$ cat config.mk
export PLATFORM = asap7
export DESIGN_NAME = led_band_frame_loader
export DESIGN_NICKNAME = d
export VERILOG_FILES = /design/src/rtl/led_band_frame_loader.sv
export SDC_FILE = /design/constraint.sdc
export NUM_CORES = 1
export LEC_CHECK = 0
export BUFFER_PORTS_ARGS = -buffer_cell BUFx3_ASAP7_75t_R
export CELL_PAD_IN_SITES_DETAIL_PLACEMENT = 1
export CELL_PAD_IN_SITES_GLOBAL_PLACEMENT = 2
export CORE_MARGIN = 1.2
export CORE_UTILIZATION = 31
export CORNER = BC
export DETAILED_ROUTE_END_ITERATION = 8
export PLACE_DENSITY_LB_ADDON = 0.25
export SKIP_CTS_REPAIR_TIMING = 1
export SLEW_MARGIN = 10
export SYNTH_ARGS = -nofsm -noshare
export SYNTH_HDL_FRONTEND = slang
export SYNTH_SLANG_ARGS = --single-unit
$ cat constraint.sdc
# times in ps, capacitances in fF
create_clock -name clk -period 265 [get_ports clk]
set_input_delay 53 -clock clk [delete_from_list [all_inputs] [get_ports clk]]
set_output_delay 53 -clock clk [all_outputs]
set_load 0.5 [all_outputs]
$ cat src/rtl/led_band_frame_loader.sv
// rtl/led_band_frame_loader.sv - scatters an HPS word stream into per-band frame memories and times the buffer swap
module led_band_frame_loader #(
  parameter int NB_BANDS       = 4,
  parameter int W_DATA_WIDTH   = 128,
  parameter int WORDS_PER_BAND = 768,
  parameter int ADDR_WIDTH     = $clog2(WORDS_PER_BAND),
  parameter int WRITE_GAP      = 1
) (
  input  logic                    clk,
  input  logic                    rst,
  input  logic                    frame_start,
  input  logic [W_DATA_WIDTH-1:0] s_data,
  input  logic                    s_valid,
  output logic                    s_ready,
  input  logic                    turn_tick,
  output logic [ADDR_WIDTH-1:0]   w_addr,
  output logic [W_DATA_WIDTH-1:0] w_data,
  output logic [NB_BANDS-1:0]     write,
  output logic                    new_frame,
  output logic                    busy,
  output logic                    err_restart,
  output logic [7:0]              missed_ticks
);

  localparam int BAND_W = (NB_BANDS > 1) ? $clog2(NB_BANDS) : 1;
  localparam int GAP_W  = (WRITE_GAP > 0) ? $clog2(WRITE_GAP + 1) : 1;

  localparam logic [ADDR_WIDTH-1:0] LAST_WORD = ADDR_WIDTH'(WORDS_PER_BAND - 1);
  localparam logic [BAND_W-1:0]     LAST_BAND = BAND_W'(NB_BANDS - 1);
  localparam logic [GAP_W-1:0]      GAP_LOAD  = GAP_W'(WRITE_GAP);
  localparam logic [NB_BANDS-1:0]   BAND0_BIT = NB_BANDS'(1);

  typedef enum logic [1:0] {
    S_IDLE      = 2'd0,
    S_LOAD      = 2'd1,
    S_WAIT_SWAP = 2'd2
  } state_t;

  state_t                  state_q, state_d;
  logic [BAND_W-1:0]       band_q, band_d;
  logic [ADDR_WIDTH-1:0]   word_q, word_d;
  logic [GAP_W-1:0]        gap_q, gap_d;
  logic                    turn_tick_q;
  logic [ADDR_WIDTH-1:0]   w_addr_q, w_addr_d;
  logic [W_DATA_WIDTH-1:0] w_data_q, w_data_d;
  logic [NB_BANDS-1:0]     write_q, write_d;
  logic                    new_frame_q, new_frame_d;
  logic                    err_restart_q, err_restart_d;
  logic [7:0]              missed_q, missed_d;

  logic tick_edge;
  logic ready_c;
  logic accept;

  assign tick_edge = turn_tick && !turn_tick_q;

  // State register and all registered outputs; the tick history reloads from the live
  // input during reset so a tick already high at release is not seen as an edge.
  always_ff @(posedge clk) begin
    turn_tick_q <= turn_tick;
    if (rst) begin
      state_q       <= S_IDLE;
      band_q        <= '0;
      word_q        <= '0;
      gap_q         <= '0;
      w_addr_q      <= '0;
      w_data_q      <= '0;
      write_q       <= '0;
      new_frame_q   <= 1'b0;
      err_restart_q <= 1'b0;
      missed_q      <= '0;
    end else begin
      state_q       <= state_d;
      band_q        <= band_d;
      word_q        <= word_d;
      gap_q         <= gap_d;
      w_addr_q      <= w_addr_d;
      w_data_q      <= w_data_d;
      write_q       <= write_d;
      new_frame_q   <= new_frame_d;
      err_restart_q <= err_restart_d;
      missed_q      <= missed_d;
    end
  end

  // Next-state logic: band-major scatter of accepted words, restart handling and
  // swap alignment to the next tick rising edge.
  always_comb begin
    state_d       = state_q;
    band_d        = band_q;
    word_d        = word_q;
    gap_d         = gap_q;
    w_addr_d      = w_addr_q;
    w_data_d      = w_data_q;
    write_d       = '0;
    new_frame_d   = 1'b0;
    err_restart_d = 1'b0;
    missed_d      = missed_q;
    ready_c       = 1'b0;
    accept        = 1'b0;

    case (state_q)
      S_IDLE: begin
        if (frame_start) begin
          state_d = S_LOAD;
          band_d  = '0;
          word_d  = '0;
          gap_d   = '0;
        end
      end

      S_LOAD: begin
        // A restart request blocks acceptance in the same cycle so the word it
        // would have consumed is not written at a stale address.
        ready_c = !frame_start && (gap_q == '0);
        accept  = ready_c && s_valid;

        // A tick during loading cannot swap; it is only recorded.
        if (tick_edge && (missed_q != 8'hFF)) begin
          missed_d = missed_q + 8'd1;
        end

        if (frame_start) begin
          band_d = '0;
          word_d = '0;
          gap_d  = '0;
        end else if (accept) begin
          w_data_d = s_data;
          w_addr_d = word_q;
          write_d  = BAND0_BIT << band_q;
          gap_d    = GAP_LOAD;
          if (word_q == LAST_WORD) begin
            word_d = '0;
            if (band_q == LAST_BAND) begin
              band_d  = '0;
              state_d = S_WAIT_SWAP;
            end else begin
              band_d = band_q + 1'b1;
            end
          end else begin
            word_d = word_q + 1'b1;
          end
        end else if (gap_q != '0) begin
          gap_d = gap_q - 1'b1;
        end
      end

      S_WAIT_SWAP: begin
        if (tick_edge) begin
          new_frame_d = 1'b1;
          state_d     = S_IDLE;
        end
        if (frame_start) begin
          err_restart_d = 1'b1;
        end
      end

      default: begin
        state_d = S_IDLE;
      end
    endcase
  end

  assign s_ready      = ready_c;
  assign w_addr       = w_addr_q;
  assign w_data       = w_data_q;
  assign write        = write_q;
  assign new_frame    = new_frame_q;
  assign err_restart  = err_restart_q;
  assign missed_ticks = missed_q;
  assign busy         = (state_q != S_IDLE);

endmodule

$ cat asap7_excerpts/config.mk
# Excerpt of asap7/config.mk
# The design's config.mk overrides what is set with ?=.
export DONT_USE_CELLS          = *x1p*_ASAP7* *xp*_ASAP7*
export DONT_USE_CELLS          += SDF* ICG*
export IO_PLACER_H             ?= M4
export IO_PLACER_V             ?= M5
export PLACE_DENSITY ?= 0.60
export MIN_ROUTING_LAYER       ?= M2
export MIN_CLK_ROUTING_LAYER   ?= M4
export MAX_ROUTING_LAYER       ?= M7
$ cat asap7_excerpts/tech.lef
# Excerpt of asap7/lef/asap7_tech_1x_201209.lef
LAYER M1
  TYPE ROUTING ;
  DIRECTION VERTICAL ;
  PITCH 0.036 ;
  WIDTH 0.018 ;
END M1
LAYER M2
  TYPE ROUTING ;
  DIRECTION HORIZONTAL ;
  WIDTH 0.018 ;
  PITCH 0.045 0.036 ;
END M2
LAYER M3
  TYPE ROUTING ;
  DIRECTION VERTICAL ;
  PITCH 0.036 ;
  WIDTH 0.018 ;
END M3
LAYER M4
  TYPE ROUTING ;
  DIRECTION HORIZONTAL ;
  PITCH 0.048 ;
  WIDTH 0.024 ;
END M4
LAYER M5
  TYPE ROUTING ;
  DIRECTION VERTICAL ;
  PITCH 0.048 ;
  WIDTH 0.024 ;
END M5
LAYER M6
  TYPE ROUTING ;
  DIRECTION HORIZONTAL ;
  PITCH 0.064 ;
  WIDTH 0.032 ;
END M6
LAYER M7
  TYPE ROUTING ;
  DIRECTION VERTICAL ;
  PITCH 0.064 ;
  WIDTH 0.032 ;
  TYPE ROUTING ;
  DIRECTION VERTICAL ;
END M7
# Excerpt of asap7/lef/asap7sc7p5t_28_R_1x_220121a.lef
SITE asap7sc7p5t
  CLASS CORE ;
  SIZE 0.054 BY 0.270 ;
END asap7sc7p5t
$ cat asap7_excerpts/setRC.tcl
# Excerpt of asap7/setRC.tcl
# Resistance in kohm and capacitance in fF, per um of wire. Final timing uses extracted values instead.
set_layer_rc -layer M2 -resistance 4.62311E-02 -capacitance 1.84542E-01
set_layer_rc -layer M3 -resistance 3.63251E-02 -capacitance 1.53955E-01
set_layer_rc -layer M4 -resistance 2.03083E-02 -capacitance 1.89434E-01
set_layer_rc -layer M5 -resistance 1.93005E-02 -capacitance 1.71593E-01
set_layer_rc -layer M6 -resistance 1.18619E-02 -capacitance 1.76146E-01
set_layer_rc -layer M7 -resistance 1.25311E-02 -capacitance 1.47030E-01
set_wire_rc -signal -resistance 3.23151E-02 -capacitance 1.73323E-01
set_wire_rc -clock -resistance 5.13971E-02 -capacitance 1.44549E-01
$ cat asap7_excerpts/cells.lib
/* Excerpt of the cell library that the flow read, with its values unchanged. Cells: for some kinds
   of gate, the type with the most total area after synthesis. It also covers part of the worst
   setup path after layout. Delay tables are given for some arcs of that path, cut to the rows and
   columns near its slews and loads. Units and nominal conditions, the same in each file, are given
   once. Everything else is left out. */
/* asap7/lib/NLDM/asap7sc7p5t_INVBUF_RVT_FF_nldm_220122.lib.gz */
library (asap7sc7p5t_INVBUF_RVT_FF_nldm_211120) {
  delay_model : table_lookup;
  capacitive_load_unit (1,ff);
  leakage_power_unit : "1pW";
  time_unit : "1ps";
  voltage_unit : "1V";
  input_threshold_pct_fall : 50;
  input_threshold_pct_rise : 50;
  nom_temperature : 0;
  nom_voltage : 0.77;
  output_threshold_pct_fall : 50;
  output_threshold_pct_rise : 50;
  slew_lower_threshold_pct_fall : 10;
  slew_lower_threshold_pct_rise : 10;
  slew_upper_threshold_pct_fall : 90;
  slew_upper_threshold_pct_rise : 90;
  operating_conditions (PVT_0P77V_0C) {
    process : 1;
    temperature : 0;
    voltage : 0.77;
  }
  lu_table_template (delay_template_7x7_x1) {
    variable_1 : input_net_transition;
    variable_2 : total_output_net_capacitance;
  }
  cell (BUFx3_ASAP7_75t_R) {
    area : 0.08748;
    pin (Y) {
      direction : output;
      function : "A";
      timing () {
        related_pin : "A";
        timing_sense : positive_unate;
        timing_type : combinational;
        cell_rise (delay_template_7x7_x1) {
          index_1 ("5, 10, 20, 40, 80");
          index_2 ("1.44, 2.88, 5.76, 11.52, 23.04, 46.08");
          values ( \
            "11.5991, 13.2707, 16.1685, 21.4832, 31.7658, 52.1587", \
            "13.1278, 14.7776, 17.6644, 22.9715, 33.2555, 53.6453", \
            "15.8255, 17.495, 20.3944, 25.6585, 35.9459, 56.3511", \
            "19.397, 21.1285, 24.0605, 29.4169, 39.6587, 60.0748", \
            "24.01, 25.8579, 28.8689, 34.2457, 44.549, 64.9698" \
          );
        }
      }
    }
    pin (A) {
      direction : input;
      capacitance : 0.693513;
      rise_capacitance : 0.693366;
      fall_capacitance : 0.693513;
    }
  }
  cell (INVx1_ASAP7_75t_R) {
    area : 0.04374;
    leakage_power () {
      value : 32.6162;
    }
    pin (Y) {
      direction : output;
      function : "!A";
    }
    pin (A) {
      direction : input;
      capacitance : 0.683716;
      rise_capacitance : 0.683678;
      fall_capacitance : 0.683716;
    }
  }
}
/* asap7/lib/NLDM/asap7sc7p5t_OA_RVT_FF_nldm_211120.lib.gz */
library (asap7sc7p5t_OA_RVT_FF_nldm_211120) {
  cell (OA211x2_ASAP7_75t_R) {
    area : 0.11664;
    leakage_power () {
      value : 109.87;
    }
    pin (Y) {
      direction : output;
      function : "(A1 * B * C) + (A2 * B * C)";
    }
    pin (A1) {
      direction : input;
      capacitance : 0.541166;
      rise_capacitance : 0.536639;
      fall_capacitance : 0.541166;
    }
    pin (A2) {
      direction : input;
      capacitance : 0.570419;
      rise_capacitance : 0.570067;
      fall_capacitance : 0.570419;
    }
    pin (B) {
      direction : input;
      capacitance : 0.437017;
      rise_capacitance : 0.437017;
      fall_capacitance : 0.430291;
    }
    pin (C) {
      direction : input;
      capacitance : 0.447261;
      rise_capacitance : 0.447261;
      fall_capacitance : 0.439142;
    }
  }
}
/* asap7/lib/NLDM/asap7sc7p5t_SIMPLE_RVT_FF_nldm_211120.lib.gz */
library (asap7sc7p5t_SIMPLE_RVT_FF_nldm_250407) {
  lu_table_template (delay_template_7x7) {
    variable_1 : input_net_transition;
    variable_2 : total_output_net_capacitance;
  }
  cell (AND2x2_ASAP7_75t_R) {
    area : 0.08748;
    pin (Y) {
      direction : output;
      function : "(A * B)";
      timing () {
        related_pin : "B";
        timing_sense : positive_unate;
        timing_type : combinational;
        cell_rise (delay_template_7x7) {
          index_1 ("20, 40");
          index_2 ("1.44, 2.88");
          values ( \
            "18.674, 21.1732", \
            "22.2, 24.7497" \
          );
        }
      }
    }
    pin (A) {
      direction : input;
      capacitance : 0.565527;
      rise_capacitance : 0.565527;
      fall_capacitance : 0.554236;
    }
    pin (B) {
      direction : input;
      capacitance : 0.577011;
      rise_capacitance : 0.576139;
      fall_capacitance : 0.577011;
    }
  }
  cell (AND3x1_ASAP7_75t_R) {
    area : 0.08748;
    pin (Y) {
      direction : output;
      function : "(A * B * C)";
      timing () {
        related_pin : "A";
        timing_sense : positive_unate;
        timing_type : combinational;
        cell_rise (delay_template_7x7) {
          index_1 ("20, 40");
          index_2 ("1.44, 2.88, 5.76, 11.52");
          values ( \
            "22.4517, 26.9087, 34.9106, 50.1874", \
            "25.891, 30.4629, 38.6268, 53.9673" \
          );
        }
      }
    }
    pin (A) {
      direction : input;
      capacitance : 0.653322;
      rise_capacitance : 0.652422;
      fall_capacitance : 0.653322;
    }
    pin (B) {
      direction : input;
      capacitance : 0.612447;
      rise_capacitance : 0.612447;
      fall_capacitance : 0.601276;
    }
    pin (C) {
      direction : input;
      capacitance : 0.645417;
      rise_capacitance : 0.645417;
      fall_capacitance : 0.633478;
    }
  }
  cell (OR2x2_ASAP7_75t_R) {
    area : 0.08748;
    cell_leakage_power : 106.799;
    leakage_power () {
      value : 106.799;
    }
    pin (Y) {
      direction : output;
      function : "(A) + (B)";
    }
    pin (A) {
      direction : input;
      capacitance : 0.574119;
      rise_capacitance : 0.561511;
      fall_capacitance : 0.574119;
    }
    pin (B) {
      direction : input;
      capacitance : 0.572042;
      rise_capacitance : 0.572042;
      fall_capacitance : 0.571471;
    }
  }
}
/* asap7/lib/NLDM/asap7sc7p5t_SEQ_RVT_FF_nldm_220123.lib */
library (asap7sc7p5t_SEQ_RVT_FF_nldm_220123) {
  lu_table_template (delay_template_7x7) {
    variable_1 : input_net_transition;
    variable_2 : total_output_net_capacitance;
  }
  cell (DFFHQNx1_ASAP7_75t_R) {
    area : 0.2916;
    leakage_power () {
      value : 150.698;
    }
    pin (QN) {
      direction : output;
      function : "IQN";
      timing () {
        related_pin : "CLK";
        timing_sense : non_unate;
        timing_type : rising_edge;
        cell_rise (delay_template_7x7) {
          index_1 ("10, 20");
          index_2 ("0.72, 1.44, 2.88");
          values ( \
            "35.3278, 38.6193, 44.0722", \
            "37.8917, 41.225, 46.6707" \
          );
        }
      }
    }
    pin (CLK) {
      direction : input;
      capacitance : 0.52201;
      rise_capacitance : 0.517449;
      fall_capacitance : 0.52201;
    }
    pin (D) {
      direction : input;
      capacitance : 0.62135;
      rise_capacitance : 0.62135;
      fall_capacitance : 0.619256;
    }
    ff (IQN,IQNN) {
      clocked_on : "CLK";
      next_state : "!D";
    }
  }
}
* The excerpt's cells in the synthesized netlist
** Cells by type
- DFFHQNx1 :: count 168, area of all instances 48.989 sq um
- OA211x2 :: count 142, area of all instances 16.563 sq um
- OR2x2 :: count 131, area of all instances 11.460 sq um
- INVx1 :: count 166, area of all instances 7.261 sq um
- AND3x1 :: count 10, area of all instances 0.875 sq um
- AND2x2 :: count 5, area of all instances 0.437 sq um
- BUFx3 :: count 3, area of all instances 0.262 sq um
- other types (26) :: count 148, area of all instances 14.580 sq um
- all cells :: count 773, area of all instances 100.427 sq um

* Worst setup path after layout, arc by arc
Extracted parasitics: loads include the wires, and delays are computed at the effective capacitance, not at the whole load.
** Launch
- Path type :: register to output
- Launch clock arrival :: 62.3 ps
** Arcs
- DFFHQNx1 :: pins CLK -> QN, edges rise -> rise, input wire delay 0.0 ps, input slew 12.2 ps, load 2.09 fF, cell delay 41.6 ps, arrival at the output 103.9 ps
- BUFx3 :: pins A -> Y, edges rise -> rise, input wire delay 0.1 ps, input slew 21.4 ps, load 12.58 fF, cell delay 26.3 ps, arrival at the output 130.3 ps
- AND3x1 :: pins A -> Y, edges rise -> rise, input wire delay 1.0 ps, input slew 29.8 ps, load 3.68 fF, cell delay 30.7 ps, arrival at the output 162.0 ps
- AND2x2 :: pins B -> Y, edges rise -> rise, input wire delay 0.4 ps, input slew 27.1 ps, load 0.89 fF, cell delay 18.9 ps, arrival at the output 181.4 ps
- BUFx3 :: pins A -> Y, edges rise -> rise, input wire delay 0.1 ps, input slew 7.2 ps, load 0.64 fF, cell delay 11.3 ps, arrival at the output 192.8 ps
** At the end point
- Data arrival time :: 192.9 ps
- Required time :: 212.0 ps
- Slack :: 19.1 ps

==> results.sh <==
export IMPL_status="completed"
export IMPL_grt_max_degree=95
export IMPL_wl_mm=2.71
export IMPL_hold_start="rst"
export IMPL_maxSlewHeadroom=0.307
export IMPL_fin_crit_ps=246
export IMPL_vias=7634
export IMPL_slew_violations=0
export IMPL_dieHeight_um=20.4
export IMPL_finalWeightedCongestion=0.563
export IMPL_dp_cells=1150
export IMPL_hold_viol=0
export IMPL_power_frac_seq=0.477
export IMPL_start_util=0.314
export IMPL_yosys_area_share_xor_xnor=0.00160
export IMPL_n_fill_cell=2048
export IMPL_regArea_sq_um=49.0
export IMPL_final_cells=1185
export IMPL_clk_latency_ps=63
export IMPL_boundaryPins=287
export IMPL_reg2reg_slack_ps=58
export IMPL_grt_overflow_total=0
export IMPL_seq_area_frac_synth=0.488
export IMPL_synth_comb_area_leader="compound AO/OA/AOI/OAI gates"
export IMPL_cts_buffers=17
export IMPL_antenna_left=0
export IMPL_die_area_sq_um=416
export IMPL_cts_tree="done"
export IMPL_critPathArrivalTime_ps=193
export IMPL_syn_cell_area_sq_um=100
export IMPL_crit_start="state_q[1]"
export IMPL_ys_top_cells_by_count="168 x DFFHQNx1, 166 x INVx1, 142 x OA211x2"
export IMPL_yosysTopAreaCell="DFFHQNx1"
export IMPL_finalSetupViolations=0
export IMPL_clockBufferDepth=2
export IMPL_drt_iter0_markers=144
export IMPL_max_freq_ghz=4.07
export IMPL_synth_top_area_share=0.488
export IMPL_grt_pass1_vias=7178
export IMPL_syn_inst=773
export IMPL_synth_nets=906
export IMPL_rows=66
export IMPL_finalCritPeriodShare=0.928
export IMPL_ys_warn_count=1
export IMPL_power_share_clock=0.401
export IMPL_antenna_cells=0
export IMPL_power_total_mw=2.15
export IMPL_cts_sinks=168
export IMPL_cts_root_buf="BUFx4"
export IMPL_async_reset_ff_frac=0
export IMPL_cp_required_ps=212
export IMPL_synth_compound_area_share=0.208
export IMPL_finClkSkew_ps=3.69
export IMPL_timing_setup_tns_ps=0
export IMPL_power_switching_mw=0.478
export IMPL_core_area_sq_um=319
export IMPL_comb_power_share=0.122
export IMPL_clk_pin_slew_ps=12
export IMPL_synth_cell_type_count=33
export IMPL_netSwitchingFraction=0.223
export IMPL_synth_seq_cells=168
export IMPL_hp_class="in -> reg"
export IMPL_multi_input_comb_area_sq_um=40.0
export IMPL_wire_per_inst_um=2.29
export IMPL_firstDrtPassIters=4
export IMPL_gr_usage_all_layers=0.0779
export IMPL_ir_worst_vdd_mv=4.73
export IMPL_synthAdderAreaFrac=0
export IMPL_io_buffers=286
export IMPL_worst_pin_slew_ps=222
export IMPL_worstPathMaxFanout=14
export IMPL_area_growth_pct=31.6
export IMPL_critPathLaunchType="flop"
export IMPL_drc=0
export IMPL_reg2reg_from="state_q[1]"
export IMPL_power_leakage_nw=96.4
export IMPL_rsz0062_at_grt="false"
export IMPL_holdWs_ps=6.70
export IMPL_grt_pass1_wl_mm=4.03
export IMPL_synth_main_ff_cell="DFFHQNx1"
export IMPL_end_kind="primary output"
export IMPL_h_tree_depth=4
export IMPL_die_w_um=20.4
export IMPL_intPower_mw=1.67
export IMPL_worstSetupPathType="reg -> out"
export IMPL_final_nets=1175
export IMPL_yosys_area_share_simple=0.189
export IMPL_vias_per_cell=6.44
export IMPL_synth_area_per_cell_sq_um=0.130
export IMPL_yosys_cell_count_top_type="DFFHQNx1"
export IMPL_place_detailed_hpwl_mm=1.97
export IMPL_power_density_nw_per_um2=16200
export IMPL_synth_area_leaders="DFFHQNx1 49%, OA211x2 16%, OR2x2 11%"
export IMPL_drive_above_1_share=0.608
export IMPL_drv_cap=0
[power by group through the flow]
stage	clock network (mW)	logic (mW)	registers (mW)
after floorplan	0	0.135	1.05
after global placement	0	0.259	1.06
after detailed placement	0	0.259	1.06
after CTS	0.881	0.261	1.03
after global routing	0.908	0.275	1.03
final	0.860	0.261	1.02
[metal layers]
| layer | GRT usage | routed length [um] | vias to the layer above |
|---|---|---|---|
| M7 | 0 | 0 | - |
| M6 | 0 | 0 | 2 |
| M5 | 0.0459 | 249 | 2 |
| M4 | 0.0380 | 267 | 194 |
| M3 | 0.132 | 1110 | 409 |
| M2 | 0.172 | 1080 | 3981 |
| M1 | - | - | 3046 |
[cell usage in the layout, fill, tap and decap left out, types with 9 or more instances in the layout]
cell / n
BUFx3: 295
DFFHQNx1: 167
INVx1: 165
OA211x2: 142
OR2x2: 131
NAND2x1: 18
BUFx10: 16
AND3x1: 10
OR4x1: 9
NOR2x1: 9
[kinds of logic (layout without fill, tap and decap cells)]
logic type / count (synthesis) / after routing
compound gates: 174 / 174
xor+xnor: 1 / 1
buf+inv: 221 / 501
flops: 168 / 168
simple gates: 209 / 209
[sequential cells by signal (all words and copies together) (netlist names)]
| name | cells |
|---|---|
| w_data | 128 |
| w_addr | 10 |
| word_q | 10 |
| missed_ticks | 8 |
| write | 4 |
| band_q | 2 |
| state_q | 2 |
| err_restart | 1 |
| gap_q | 1 |
| new_frame | 1 |
| turn_tick_q | 1 |
[worst max-delay path, cell delays in order (launching register included)]
cell      delay, ps
DFFHQNx1         42
BUFx3            26
AND3x1           31
AND2x2           19
BUFx3            11
[worst paths after layout]
check                          to  cells after the start
setup reg to reg      w_data[121]                      4
setup / recovery          s_ready                      4
hold reg to reg         word_q[6]                      1
hold / removal    missed_ticks[7]                      2
[area by class of cell]
| class | count | share of cell area |
|---|---|---|
| inverters | 168 | 0.0560 |
| multi-input cells | 384 | 0.303 |
| repair buffers | 303 | 0.203 |
| flip-flops and latches | 168 | 0.371 |
| clock inverters | 5 | 0.00298 |
| well taps | 132 | 0.0291 |
| clock buffers | 25 | 0.0354 |
[stage by stage]
stage | setup slack [ps] | cell area (sq um) | utilization
CTS | -0.675 | 132 | 0.412
global placement | 47.8 | 127 | 0.396
floorplan | 60.3 | 100 | -
detailed placement | 47.1 | 127 | 0.396
finish | 19.1 | 132 | 0.414
global route | 10.5 | 132 | 0.414
Power figures use the tool's default switching activity.
